**config.mk**
```make
export PLATFORM = asap7
export DESIGN_NAME = mem_access_initiator_flat
export DESIGN_NICKNAME = d
export VERILOG_FILES = /design/src/rtl/mem_access_initiator_if.sv /design/src/rtl/mem_access_initiator.sv /design/src/flat_wrapper.sv
export SDC_FILE = /design/constraint.sdc
export NUM_CORES = 1
export LEC_CHECK = 0
export BUFFER_PORTS_ARGS = -buffer_cell BUFx2_ASAP7_75t_R
export CORE_ASPECT_RATIO = 0.9
export CORE_MARGIN = 0.75
export CORE_UTILIZATION = 59
export CORNER = WC
export CTS_BUF_LIST = BUFx4_ASAP7_75t_R
export CTS_CLUSTER_SIZE = 28
export DETAILED_ROUTE_END_ITERATION = 8
export GPL_TIMING_DRIVEN = 0
export PLACE_DENSITY = 0.84
export SETUP_SLACK_MARGIN = 5.0
export SLEW_MARGIN = 20
export SYNTH_ARGS = -nofsm -noshare
export SYNTH_HDL_FRONTEND = slang
export SYNTH_SLANG_ARGS = --single-unit
```
**constraint.sdc**
```tcl
# times in ps, capacitances in fF
create_clock -name Clk -period 1195 [get_ports Clk]
set_input_delay 179.25 -clock Clk [delete_from_list [all_inputs] [get_ports Clk]]
set_output_delay 179.25 -clock Clk [all_outputs]
set_load 1 [all_outputs]
```
**src/rtl/mem_access_initiator_if.sv**
```systemverilog
// Pipeline request/response and byte-wide memory bus bundle for the MEM-stage load/store initiator.
interface mem_access_initiator_if #(
   parameter int unsigned MEM_ADDR_BITS = 7
);
   logic                     Req_Valid;
   logic                     Req_Ready;
   logic                     Is_Load;
   logic                     Is_Store;
   logic [2:0]               Variant;
   logic [31:0]              Mem_Address_Reg;
   logic [31:0]              Mem_Data_Reg;
   logic                     Resp_Valid;
   logic                     Access_Err;
   logic [31:0]              Loaded_Data_MEM;
   logic                     Stall;
   logic                     Bus_Req;
   logic                     Bus_We;
   logic [MEM_ADDR_BITS-1:0] Bus_Addr;
   logic [7:0]               Bus_Wdata;
   logic                     Bus_Ack;
   logic [7:0]               Bus_Rdata;

   modport master (
      input  Req_Valid, Is_Load, Is_Store, Variant, Mem_Address_Reg, Mem_Data_Reg,
      input  Bus_Ack, Bus_Rdata,
      output Req_Ready, Resp_Valid, Access_Err, Loaded_Data_MEM, Stall,
      output Bus_Req, Bus_We, Bus_Addr, Bus_Wdata
   );

   modport slave (
      output Req_Valid, Is_Load, Is_Store, Variant, Mem_Address_Reg, Mem_Data_Reg,
      output Bus_Ack, Bus_Rdata,
      input  Req_Ready, Resp_Valid, Access_Err, Loaded_Data_MEM, Stall,
      input  Bus_Req, Bus_We, Bus_Addr, Bus_Wdata
   );
endinterface

```
**src/rtl/mem_access_initiator.sv**
```systemverilog
// MEM-stage load/store initiator: splits one pipeline access into 1/2/4 byte transactions
// on a valid/ack bus and returns the extended load result.
module mem_access_initiator #(
   parameter int unsigned MEM_ADDR_BITS = 7
) (
   input  logic                  Clk,
   input  logic                  Reset,
   mem_access_initiator_if.master bus
);
   localparam int unsigned AW = MEM_ADDR_BITS;

   typedef enum logic [1:0] {IDLE, ACCESS, DONE} state_e;

   state_e          state_q, state_d;
   logic            req_ready_q, req_ready_d;
   logic            stall_q, stall_d;
   logic            resp_valid_q, resp_valid_d;
   logic            access_err_q, access_err_d;
   logic            bus_req_q, bus_req_d;
   logic            bus_we_q, bus_we_d;
   logic [AW-1:0]   bus_addr_q, bus_addr_d;
   logic [7:0]      bus_wdata_q, bus_wdata_d;
   logic [31:0]     loaded_q, loaded_d;
   logic [AW-1:0]   base_q, base_d;
   logic [31:0]     sdata_q, sdata_d;
   logic [31:0]     rbuf_q, rbuf_d;
   logic [2:0]      variant_q, variant_d;
   logic [1:0]      byte_idx_q, byte_idx_d;
   logic [1:0]      last_idx_q, last_idx_d;

   logic            illegal_c;
   logic [1:0]      nidx_c;
   logic [31:0]     asm_c;
   logic [31:0]     ext_c;

   // Request legality and load-result assembly/extension.
   always_comb begin
      illegal_c = (bus.Is_Load == bus.Is_Store)
               || (bus.Is_Load  && ((bus.Variant == 3'b011) || (bus.Variant[2:1] == 2'b11)))
               || (bus.Is_Store && (bus.Variant[2] || (bus.Variant[1:0] == 2'b11)));
      nidx_c = byte_idx_q + 2'd1;
      asm_c  = rbuf_q;
      asm_c[{byte_idx_q, 3'b000} +: 8] = bus.Bus_Rdata;
      case (variant_q)
         3'b000:  ext_c = {{24{asm_c[7]}}, asm_c[7:0]};
         3'b001:  ext_c = {{16{asm_c[15]}}, asm_c[15:0]};
         3'b100:  ext_c = {24'd0, asm_c[7:0]};
         3'b101:  ext_c = {16'd0, asm_c[15:0]};
         default: ext_c = asm_c;
      endcase
   end

   always_comb begin
      state_d      = state_q;
      req_ready_d  = req_ready_q;
      stall_d      = stall_q;
      resp_valid_d = 1'b0;
      access_err_d = 1'b0;
      bus_req_d    = bus_req_q;
      bus_we_d     = bus_we_q;
      bus_addr_d   = bus_addr_q;
      bus_wdata_d  = bus_wdata_q;
      loaded_d     = loaded_q;
      base_d       = base_q;
      sdata_d      = sdata_q;
      rbuf_d       = rbuf_q;
      variant_d    = variant_q;
      byte_idx_d   = byte_idx_q;
      last_idx_d   = last_idx_q;

      unique case (state_q)
         IDLE: begin
            if (bus.Req_Valid) begin
               base_d      = bus.Mem_Address_Reg[AW-1:0];
               sdata_d     = bus.Mem_Data_Reg;
               variant_d   = bus.Variant;
               rbuf_d      = 32'd0;
               byte_idx_d  = 2'd0;
               last_idx_d  = (bus.Variant[1:0] == 2'b00) ? 2'd0 :
                             (bus.Variant[1:0] == 2'b01) ? 2'd1 : 2'd3;
               req_ready_d = 1'b0;
               stall_d     = 1'b1;
               if (illegal_c) begin
                  state_d      = DONE;
                  resp_valid_d = 1'b1;
                  access_err_d = 1'b1;
               end else begin
                  state_d     = ACCESS;
                  bus_req_d   = 1'b1;
                  bus_we_d    = bus.Is_Store;
                  bus_addr_d  = bus.Mem_Address_Reg[AW-1:0];
                  bus_wdata_d = bus.Mem_Data_Reg[7:0];
               end
            end
         end
         ACCESS: begin
            if (bus.Bus_Ack) begin
               rbuf_d = asm_c;
               if (byte_idx_q == last_idx_q) begin
                  state_d      = DONE;
                  resp_valid_d = 1'b1;
                  bus_req_d    = 1'b0;
                  bus_we_d     = 1'b0;
                  if (!bus_we_q) loaded_d = ext_c;
               end else begin
                  byte_idx_d  = nidx_c;
                  bus_addr_d  = AW'(base_q + AW'(nidx_c));
                  bus_wdata_d = sdata_q[{nidx_c, 3'b000} +: 8];
               end
            end
         end
         DONE: begin
            state_d     = IDLE;
            req_ready_d = 1'b1;
            stall_d     = 1'b0;
         end
         default: state_d = IDLE;
      endcase
   end

   // Async reset also aborts any in-flight access and drops Bus_Req at once.
   always_ff @(posedge Clk or posedge Reset) begin
      if (Reset) begin
         state_q      <= IDLE;
         req_ready_q  <= 1'b1;
         stall_q      <= 1'b0;
         resp_valid_q <= 1'b0;
         access_err_q <= 1'b0;
         bus_req_q    <= 1'b0;
         bus_we_q     <= 1'b0;
         bus_addr_q   <= '0;
         bus_wdata_q  <= 8'd0;
         loaded_q     <= 32'd0;
         base_q       <= '0;
         sdata_q      <= 32'd0;
         rbuf_q       <= 32'd0;
         variant_q    <= 3'd0;
         byte_idx_q   <= 2'd0;
         last_idx_q   <= 2'd0;
      end else begin
         state_q      <= state_d;
         req_ready_q  <= req_ready_d;
         stall_q      <= stall_d;
         resp_valid_q <= resp_valid_d;
         access_err_q <= access_err_d;
         bus_req_q    <= bus_req_d;
         bus_we_q     <= bus_we_d;
         bus_addr_q   <= bus_addr_d;
         bus_wdata_q  <= bus_wdata_d;
         loaded_q     <= loaded_d;
         base_q       <= base_d;
         sdata_q      <= sdata_d;
         rbuf_q       <= rbuf_d;
         variant_q    <= variant_d;
         byte_idx_q   <= byte_idx_d;
         last_idx_q   <= last_idx_d;
      end
   end

   assign bus.Req_Ready       = req_ready_q;
   assign bus.Stall           = stall_q;
   assign bus.Resp_Valid      = resp_valid_q;
   assign bus.Access_Err      = access_err_q;
   assign bus.Bus_Req         = bus_req_q;
   assign bus.Bus_We          = bus_we_q;
   assign bus.Bus_Addr        = bus_addr_q;
   assign bus.Bus_Wdata       = bus_wdata_q;
   assign bus.Loaded_Data_MEM = loaded_q;
endmodule

```
**src/flat_wrapper.sv**
```systemverilog
// flat-port wrapper written by rule: the top's interface ports become plain ports
module mem_access_initiator_flat 
#(
   parameter int unsigned MEM_ADDR_BITS = 7
)
  (Clk, Reset, bus_Req_Valid, bus_Is_Load, bus_Is_Store, bus_Variant, bus_Mem_Address_Reg, bus_Mem_Data_Reg, bus_Bus_Ack, bus_Bus_Rdata, bus_Req_Ready, bus_Resp_Valid, bus_Access_Err, bus_Loaded_Data_MEM, bus_Stall, bus_Bus_Req, bus_Bus_We, bus_Bus_Addr, bus_Bus_Wdata);
  mem_access_initiator_if #(.MEM_ADDR_BITS(MEM_ADDR_BITS)) bus_i ();
  input  logic Clk;
  input  logic Reset;
  input wire logic [$bits(bus_i.Req_Valid)-1:0] bus_Req_Valid;
  input wire logic [$bits(bus_i.Is_Load)-1:0] bus_Is_Load;
  input wire logic [$bits(bus_i.Is_Store)-1:0] bus_Is_Store;
  input wire logic [$bits(bus_i.Variant)-1:0] bus_Variant;
  input wire logic [$bits(bus_i.Mem_Address_Reg)-1:0] bus_Mem_Address_Reg;
  input wire logic [$bits(bus_i.Mem_Data_Reg)-1:0] bus_Mem_Data_Reg;
  input wire logic [$bits(bus_i.Bus_Ack)-1:0] bus_Bus_Ack;
  input wire logic [$bits(bus_i.Bus_Rdata)-1:0] bus_Bus_Rdata;
  output wire logic [$bits(bus_i.Req_Ready)-1:0] bus_Req_Ready;
  output wire logic [$bits(bus_i.Resp_Valid)-1:0] bus_Resp_Valid;
  output wire logic [$bits(bus_i.Access_Err)-1:0] bus_Access_Err;
  output wire logic [$bits(bus_i.Loaded_Data_MEM)-1:0] bus_Loaded_Data_MEM;
  output wire logic [$bits(bus_i.Stall)-1:0] bus_Stall;
  output wire logic [$bits(bus_i.Bus_Req)-1:0] bus_Bus_Req;
  output wire logic [$bits(bus_i.Bus_We)-1:0] bus_Bus_We;
  output wire logic [$bits(bus_i.Bus_Addr)-1:0] bus_Bus_Addr;
  output wire logic [$bits(bus_i.Bus_Wdata)-1:0] bus_Bus_Wdata;
  assign bus_i.Req_Valid = bus_Req_Valid;
  assign bus_i.Is_Load = bus_Is_Load;
  assign bus_i.Is_Store = bus_Is_Store;
  assign bus_i.Variant = bus_Variant;
  assign bus_i.Mem_Address_Reg = bus_Mem_Address_Reg;
  assign bus_i.Mem_Data_Reg = bus_Mem_Data_Reg;
  assign bus_i.Bus_Ack = bus_Bus_Ack;
  assign bus_i.Bus_Rdata = bus_Bus_Rdata;
  assign bus_Req_Ready = bus_i.Req_Ready;
  assign bus_Resp_Valid = bus_i.Resp_Valid;
  assign bus_Access_Err = bus_i.Access_Err;
  assign bus_Loaded_Data_MEM = bus_i.Loaded_Data_MEM;
  assign bus_Stall = bus_i.Stall;
  assign bus_Bus_Req = bus_i.Bus_Req;
  assign bus_Bus_We = bus_i.Bus_We;
  assign bus_Bus_Addr = bus_i.Bus_Addr;
  assign bus_Bus_Wdata = bus_i.Bus_Wdata;
  mem_access_initiator #(.MEM_ADDR_BITS(MEM_ADDR_BITS)) u_core (.Clk(Clk), .Reset(Reset), .bus(bus_i));
endmodule
```
==> results.cfg, run 1 <==
[global_route]
grt-ovfl-total = 0
grt_start_max_net_pins = 33
via_count_of_the_first_global_routing_pass = 6857
grtUsageTotal_pct = 12.6
wire_length_of_the_first_global_routing_pass_mm = 3.39

[worst_setup_path]
worst_ep_arrival_time_ps = 767
crit_slowest_cell = DFFASRHQNx1
timing.critical_path.cells = INVx1, NAND2x1, BUFx2, AND2x2, FAx1, INVx1, OA31x2, OR3x1, AND4x1, AOI21x1
r2r_cells = 10
worst_path_largest_cell_delay_ps = 117
crit-reg2reg-capture = u_core.bus.Bus_Addr[4]
worstSetupStartpointType = flip-flop
worstSetupEndpointType = flip-flop
critical_path_required_ps = 1274
critical-path-top-cell-by-count = INVx1
crit_fanout = 10
minimum_setup_slack_among_reg_to_reg_paths_ps = 507
reg2reg_from = u_core.byte_idx_q[0]
crit_family = buffers and inverters
critPathKind = flip-flop to flip-flop
critPathBufInv = 3

[layout]
finish.instance_area_um2 = 122
insertedDiodeCount = 0
nNetsFinal = 1038
area_growth_syn_to_layout_pct = 20.1
layout-drive-gt1-share_pct = 32.6
final_cell_count_no_fill = 1058

[clock_tree]
worstSkewPairLatency_ps = 111
clock-root-buffer = BUFx4
cts-hold-fix-buffers = 0
post_cts_resize_count = 0
worst_setup_hold_path_clk_slew_ps = 36
cts-buffers-inserted = 17
clock_tree_from_tritoncts = done
cts_post_setup_buffers_inserted = 0
htree_levels = 4
clock_sinks = 132
cts_max_path_buffers = 2

[power]
power.leakage_nw = 1210
register_share_of_total_power_pct = 40.0
design_power_total_uw = 408
p_int_uw = 253
switching_power_uw = 154
power-per-cell-area_nw_per_um2 = 3350
power.switching_fraction_pct = 37.7
ir_worst_vdd_mv = 1.34
power.clock.fraction_pct = 15.8
combinationalPowerShare_pct = 44.2

[sta]
slew_headroom_pct = 29.0
timing.setup.tns_ps = 0
finalHoldViolations = 0
achievable-frequency_mhz = 1450
unrepaired_setup_endpoints_after_global_routing = no
post-route-min-period_ps = 688
worst_pin_slew_ps = 227
timing.final.max_slew_violations = 0
layout_worst_path_cycle_share_pct = 57.6
timing.final.setup_violations = 0
timing.clock.skew_ps = 7.44

[synthesis]
ys_seq_elements = 132
synth_cell_area_um2 = 102
ys_warn_count = 1
synthCells = 694
synth.top_cells.by_area = DFFASRHQNx1, AO21x1, OA21x2
yosysTopAreaCellShare_pct = 49.3
synthDominantAreaCellType = DFFASRHQNx1
post_synth_num_cell_types = 34
sequential_share_of_the_synthesized_area_pct = 49.3
postSynthAreaPerCell_um2 = 0.146

[die]
initial_util_pct = 60.5
die_w_um = 15.3
core_area_um2 = 168
dieArea_um2 = 214
pin_count = 134
die_height_um = 13.9
row_cnt = 45

[placed_design]
cell_area_reported_after_detailed_placement_um2 = 119
hpwl_mm = 1.60
buffer_ports.inserted = 108
place.gp.congestion = 0.579
numPlacedInstances = 1027

[detailed_routing]
route.detailed.vias_per_inst = 7.14
drt-wirelength-per-cell_um = 1.99
drc = 0
first_iter_violations = 235
drt_first_pass_iters = 4
dr_wl_m4_um = 303
wl_mm = 2.11
maxUsedRoutingLayer = M5
m3_wirelength_mm = 1.01
ant_nets = 0
num_vias = 7559
m2_wire_length_um = 733

[min_path]
hold_class = primary input to asynchronous set/reset pin

[status]
status = finished clean

[run]
cap_viol_max_count = 0
-- layout by cell type, fill, tap and decap left out, types with 8 or more instances in the layout --
cell type / instances
AND3x1: 21
AND4x1: 8
AO21x1: 74
AOI21x1: 17
AOI22x1: 17
BUFx2: 159
BUFx4: 18
DFFASRHQNx1: 132
INVx1: 100
NAND2x1: 52
NOR2x1: 11
OA211x2: 25
OA21x2: 55
OAI21x1: 19
OAI22x1: 25
OR2x2: 21
OR3x1: 23
TIEHIx1: 132
-- area by class of cell --
| type | instances | area, µm² |
|---|---|---|
| inverters | 101 | 4.46 |
| fillers | 883 | 45.9 |
| well taps | 90 | 2.62 |
| tie cells | 132 | 5.77 |
| repair buffers | 112 | 9.16 |
| clock buffers | 18 | 1.84 |
| flip-flops and latches | 132 | 50.0 |
| multi-input cells | 404 | 42.7 |
| plain buffers | 56 | 4.33 |
| clock inverters | 13 | 1.06 |
-- synthesized netlist by cell type --
library cell,number
DFFASRHQNx1,132
INVx1,101
AO21x1,74
OA21x2,55
NAND2x1,52
BUFx2,51
OA211x2,25
OAI22x1,25
OR3x1,23
AND3x1,21
OR2x2,21
OAI21x1,19
AOI21x1,17
AOI22x1,17
NOR2x1,11
AND4x1,8
AND2x2,7
AO32x1,7
AOI221x1,7
BUFx6f,3
BUFx3,2
OA31x2,2
XNOR2x2,2
XOR2x2,2
AND5x1,1
AO22x1,1
AO31x2,1
AOI211x1,1
FAx1,1
NAND3x1,1
OA22x2,1
OR5x1,1
TIEHIx1,1
XNOR2x1,1
-- power groups by stage --
stage               Combinational (mW)  Clock, mW  Sequential [mW]
floorplan                        0.142          0            0.163
global placement                 0.176          0            0.166
detailed placement               0.180          0            0.166
CTS                              0.180     0.0644            0.163
global route                     0.190     0.0679            0.165
finish                           0.180     0.0645            0.163
-- flip-flops by register name (all words and copies together) (netlist names) --
register	count
u_core.bus.Req_Ready	1
u_core.byte_idx_q	2
u_core.bus.Access_Err	1
u_core.sdata_q	32
u_core.bus.Bus_Addr	7
u_core.bus.Resp_Valid	1
u_core.base_q	7
u_core.variant_q	2
u_core.bus.Loaded_Data_MEM	32
u_core.last_idx_q	2
u_core.bus.Stall	1
u_core.bus.Bus_Req	1
u_core.state_q	2
u_core.bus.Bus_Wdata	8
u_core.rbuf_q	32
u_core.bus.Bus_We	1
-- metrics by stage --
stage | hold WS (ps) | worst slack, ps | util [%]
2_1_floorplan | 79.5 | 213 | -
3_3_place_gp | 81.1 | -11.5 | 70.1
3_5_place_dp | 82.2 | 519 | 70.9
4_1_cts | 81.4 | 514 | 72.6
5_1_grt | 74.2 | 485 | 72.6
6_report | 80.8 | 507 | 72.6
-- worst max-delay path by stage --
stage	from	end	slack, ps	cells after the start
after floorplan	Reset	u_core.bus.Req_Ready	213	1
after global placement	Reset	u_core.bus.Req_Ready	-11	2
after detailed placement	u_core.byte_idx_q[0]	u_core.bus.Bus_Addr[4]	519	10
after CTS	u_core.byte_idx_q[0]	u_core.bus.Bus_Addr[4]	514	10
after global routing	u_core.byte_idx_q[0]	u_core.bus.Bus_Addr[4]	485	10
final	u_core.byte_idx_q[0]	u_core.bus.Bus_Addr[4]	507	10
-- cell families (layout without fill, tap and decap cells) --
| group | count (synthesis) | after routing | synth area share [%] |
|---|---|---|---|
| other cells | 1 | 132 | 0.0431 |
| xor+xnor | 5 | 5 | 0.804 |
| flops | 132 | 132 | 49.3 |
| compound gates | 252 | 252 | 28.3 |
| simple gates | 146 | 146 | 12.8 |
| fa+ha+maj | 1 | 1 | 0.201 |
| buf+inv | 157 | 300 | 8.61 |
-- metal layers --
layer | GRT usage, % | vias to the layer above
M7 | 0 | -
M6 | 0 | 0
M5 | 3.32 | 0
M4 | 3.50 | 85
M3 | 23.7 | 639
M2 | 31.8 | 4093
M1 | - | 2742
Power figures use the tool's default switching activity.
==> run 2: changes to the inputs <==
- ABC_AREA: unset -> 1
- clock period: 1195 -> 680 ps (I/O delays scaled with it)
==> results.cfg, run 2 <==
[sta]
timing.final.setup_violations = 0
slew_headroom_pct = 46.2
holdWs_ps = 17.4
fin_ws_ps = 35.4
post-route-min-period_ps = 645
timing.clock.skew_ps = 8.85
worst_pin_slew_ps = 172
timing.final.max_slew_violations = 0
achievable-frequency_mhz = 1550
timing.setup.tns_ps = 0
finalHoldViolations = 0
unrepaired_setup_endpoints_after_global_routing = no
layout_worst_path_cycle_share_pct = 94.8

[status]
status = finished clean

[synthesis]
synth-main-ff-cell = DFFASRHQNx1
postSynthAreaPerCell_um2 = 0.142
yosysTopAreaCellShare_pct = 46.7
ys_seq_elements = 132
ys_warn_count = 1
ys_async_sr_fraction_pct = 100
post_synth_num_cell_types = 28
synth_cell_area_um2 = 107
synthCells = 753
synth.top_cells.by_area = DFFASRHQNx1, OAI21x1, AO21x1
synthDominantAreaCellType = DFFASRHQNx1
synthMostInstantiatedCell = DFFASRHQNx1
post_synth_most_frequent_cells = DFFASRHQNx1, INVx1, AO21x1, OAI21x1, NAND2x1
sequential_share_of_the_synthesized_area_pct = 46.7

[worst_setup_path]
critPathKind = flip-flop to flip-flop
worstSetupStartpointType = flip-flop
r2r_cells = 10
worstSetupEndpointType = flip-flop
critical_path_required_ps = 762
crit_fanout = 10
worst_ep_arrival_time_ps = 727

[detailed_routing]
route.detailed.vias_per_inst = 6.85
first_iter_violations = 177
num_vias = 7682
ant_nets = 0
drt_first_pass_iters = 4
drc = 0
wl_mm = 2.18
drt-wirelength-per-cell_um = 1.95

[die]
row_cnt = 47
pin_count = 134
die_height_um = 14.3
core_area_um2 = 180
dieArea_um2 = 224
initial_util_pct = 59.5
die_w_um = 15.7

[clock_tree]
cts_post_setup_buffers_inserted = 0
worstSkewPairLatency_ps = 115
clock_tree_from_tritoncts = done
clock_sinks = 132
htree_levels = 4
worst_setup_hold_path_clk_slew_ps = 39
cts-buffers-inserted = 17
cts_max_path_buffers = 2
clock-root-buffer = BUFx4

[power]
design_power_total_uw = 834
ir_worst_vdd_mv = 2.78
power-per-cell-area_nw_per_um2 = 6490
power.leakage_nw = 1190

[global_route]
groute.layer.m3.usage_pct = 23.9
via_count_of_the_first_global_routing_pass = 7073
grt_start_max_net_pins = 47
grt_busiest_layer = M2
grt-ovfl-total = 0
grt_util_m4_pct = 3.59
grt_use_m2_pct = 29.8
grtUsageTotal_pct = 12.3
wire_length_of_the_first_global_routing_pass_mm = 3.52

[run]
cap_viol_max_count = 0

[layout]
mostFrequentLayoutCell = BUFx2
final_cell_count_no_fill = 1122
nNetsFinal = 1097
postLayoutCoreUtil_pct = 71.4
insertedDiodeCount = 0
layout-drive-gt1-share_pct = 24.6
number_of_filler_cells_placed_in_the_layout = 960
finish.instance_area_um2 = 129
area_growth_syn_to_layout_pct = 20.0
final_cell_mix = BUFx2, DFFASRHQNx1, TIEHIx1

[placed_design]
buffer_ports.inserted = 108
placement.setup.worst_slack_ps = 25.0
numPlacedInstances = 1089
hpwl_mm = 1.64
cell_area_reported_after_detailed_placement_um2 = 125
place.gp.congestion = 0.572

[min_path]
whs_path_depth = 2
hold_class = primary input to flip-flop
==> run 2: path summary, 6_finish.rpt <==
path / from / endpoint / slack [ps]
setup / recovery: u_core.byte_idx_q[0] / u_core.bus.Bus_Addr[3] / 35
hold / removal: bus_Mem_Address_Reg[6] / u_core.base_q[6] / 17
setup reg to reg: u_core.byte_idx_q[0] / u_core.bus.Bus_Addr[3] / 35
hold reg to reg: u_core.rbuf_q[26] / u_core.rbuf_q[26] / 82
max in group asynchronous: Reset / u_core.rbuf_q[8] / 468
min in group asynchronous: Reset / u_core.bus.Bus_Addr[5] / 22
==> run 2: cells by family after synthesis <==
kind of cell,share of synthesized area (%)
fa+ha+maj,0.190
flops,46.7
other cells,0.0408
simple gates,16.0
compound gates,27.3
buf+inv,8.56
xor+xnor,1.20
==> run 2: final cells by class <==
type                       instances  area, µm²  area share [%]
inverter                         128       5.73            4.46
buffer                            47       3.51            2.73
clock buffer                      17       1.74            1.35
sequential                       132       50.0            38.9
clock inverter                    15       1.94            1.51
timing repair buffer             112       9.14            7.11
tap                               94       2.74            2.13
tie                              132       5.77            4.49
multi-input combinational        445       48.0            37.3
==> run 2: repair_timing <==
item | CTS | global route
gates resized for setup | 0 | 1
hold endpoints to repair | 7 | 0
hold buffers | 1 | 0
setup endpoints to repair | 0 | 1
==> run 2: report_power, final <==
group / internal, mW / leakage (nW) / switching [mW]
Clock: 0.0462 / 54.1 / 0.0782
Combinational: 0.173 / 857 / 0.257
Sequential: 0.248 / 283 / 0.0306
Total: 0.468 / 1190 / 0.366
==> run 2: worst max-delay path, cell delays in order, from the launching register on <==
cell and delay [ps]:
DFFASRHQNx1 132, BUFx2 72, NOR2x1 68, OR2x2 51
BUFx2 38, FAx1 92, INVx1 38, NOR2x1 23
XOR2x2 44, AO21x1 35, OAI21x1 19
==> run 2: routing by layer <==
layer / up-vias / wire, µm
M7: - / 0
M6: 0 / 0
M5: 0 / 62
M4: 88 / 251
M3: 530 / 1080
M2: 4206 / 791
M1: 2858 / -
==> run 3: changes to the inputs <==
- CORE_UTILIZATION: 59 -> 35
- PLACE_DENSITY: 0.84 -> unset
==> results.cfg, run 3 (synthesis gave the netlist of run 2 again) <==
[sta]
timing.final.setup_violations = 0
post-route-min-period_ps = 641
worst_pin_slew_ps = 178
unrepaired_setup_endpoints_after_global_routing = no
achievable-frequency_mhz = 1560
timing.clock.skew_ps = 8.47
holdWs_ps = 19.2
finalHoldViolations = 0
timing.final.max_slew_violations = 0
slew_headroom_pct = 44.5
timing.setup.tns_ps = 0
layout_worst_path_cycle_share_pct = 94.2

[detailed_routing]
route.detailed.vias_per_inst = 6.66
drc = 0
wl_mm = 2.41
drt_first_pass_iters = 3
drt-wirelength-per-cell_um = 2.10
ant_nets = 0
num_vias = 7649
first_iter_violations = 101

[power]
power-per-cell-area_nw_per_um2 = 6410
ir_worst_vdd_mv = 2.06
power.leakage_nw = 1180

[min_path]
holdCritStartpoint = bus_Mem_Address_Reg[0]
hold_class = primary input to flip-flop
whs_path_depth = 2
hold-path-endpoint = u_core.base_q[0]

[layout]
insertedDiodeCount = 0
number_of_filler_cells_placed_in_the_layout = 1556
mostFrequentLayoutCell = BUFx2
finish.instance_area_um2 = 128
nNetsFinal = 1097
layout-drive-gt1-share_pct = 24.5
final_cell_mix = BUFx2, DFFASRHQNx1, TIEHIx1
area_growth_syn_to_layout_pct = 19.8

[placed_design]
place.gp.congestion = 0.549
hpwl_mm = 1.82
buffer_ports.inserted = 108
cell_area_reported_after_detailed_placement_um2 = 126

[die]
die_height_um = 18.1
die_w_um = 19.9
row_cnt = 61
core_area_um2 = 303
dieArea_um2 = 361
pin_count = 134
initial_util_pct = 35.3

[worst_setup_path]
worstSetupStartpointType = flip-flop
critPathKind = flip-flop to flip-flop
critical_path_required_ps = 763
crit-reg2reg-capture = u_core.bus.Bus_Addr[3]
worstSetupEndpointType = flip-flop
minimum_setup_slack_among_reg_to_reg_paths_ps = 39
worst_ep_arrival_time_ps = 723
reg2reg_from = u_core.byte_idx_q[0]
r2r_cells = 10
crit_fanout = 10

[clock_tree]
clock_tree_from_tritoncts = done
cts-buffers-inserted = 17
cts_post_setup_buffers_inserted = 0
clock_sinks = 132
worst_setup_hold_path_clk_slew_ps = 38
worstSkewPairLatency_ps = 112
htree_levels = 4
cts_max_path_buffers = 2
clock-root-buffer = BUFx4

[run]
cap_viol_max_count = 0

[global_route]
via_count_of_the_first_global_routing_pass = 6832
wire_length_of_the_first_global_routing_pass_mm = 3.73
grt_start_max_net_pins = 43
grt-ovfl-total = 0
grtUsageTotal_pct = 8.38

[status]
status = finished clean
-- run 3: per-layer routing --
| metal | track usage [%] | wire length, µm | share of wire (%) | vias up |
|---|---|---|---|---|
| M6 | 0 | 0 | 0 | 0 |
| M7 | 0 | 0 | 0 | - |
| M2 | 21.8 | 1010 | 42 | 4297 |
| M4 | 2.26 | 224 | 9.3 | 60 |
| M5 | 1.78 | 50 | 2.1 | 0 |
| M3 | 15.6 | 1130 | 47 | 435 |
| M1 | - | - | - | 2857 |
-- run 3: where the power goes --
group / switching, mW / internal (mW)
Combinational: 0.258 / 0.173
Clock: 0.0682 / 0.0439
Sequential: 0.0299 / 0.248
-- run 3: critical path: stages, from the launching register on --
cell         delay, ps
DFFASRHQNx1        127
BUFx2               72
NOR2x1              68
OR2x2               51
BUFx2               37
FAx1                94
INVx1               38
NOR2x1              23
XOR2x2              43
AO21x1              35
OAI21x1             20
-- run 3: worst max-delay path by stage --
stage | endpoint | slack [ps] | startpoint | cells past startpoint
2_1_floorplan | u_core.bus.Bus_Addr[3] | 89 | u_core.byte_idx_q[0] | 10
3_3_place_gp | u_core.bus.Req_Ready | 1 | Reset | 2
3_5_place_dp | u_core.bus.Bus_Addr[3] | 21 | u_core.byte_idx_q[0] | 10
4_1_cts | u_core.bus.Bus_Addr[3] | 18 | u_core.byte_idx_q[0] | 10
5_1_grt | u_core.bus.Bus_Addr[3] | 18 | u_core.byte_idx_q[0] | 10
6_report | u_core.bus.Bus_Addr[3] | 39 | u_core.byte_idx_q[0] | 10
-- run 3: metrics by stage --
stage	setup slack (ps)	std cells	total power, mW	util (%)
floorplan	88.6	884	0.628	-
global placement	1.04	1114	0.711	41.0
detailed placement	20.5	1117	0.716	41.4
CTS	17.6	1148	0.826	42.3
global route	18.0	1149	0.859	42.3
finish	39.4	1149	0.823	42.3
-- run 3: layout make-up --
cell class | instances | area (µm²) | area share, %
timing repair buffer | 112 | 9.03 | 7.03
buffer | 47 | 3.51 | 2.74
multi-input combinational | 445 | 48.0 | 37.4
inverter | 128 | 5.73 | 4.46
clock inverter | 12 | 0.831 | 0.647
tie | 132 | 5.77 | 4.50
tap | 122 | 3.56 | 2.77
sequential | 132 | 50.0 | 39.0
clock buffer | 19 | 1.94 | 1.51
-- run 3: repair_timing --
item | in CTS | in global routing
hold endpoints to repair | 0 | 3
resized for setup | 0 | 1
hold buffers | 0 | 1
endpoints found under the setup margin | 0 | 1
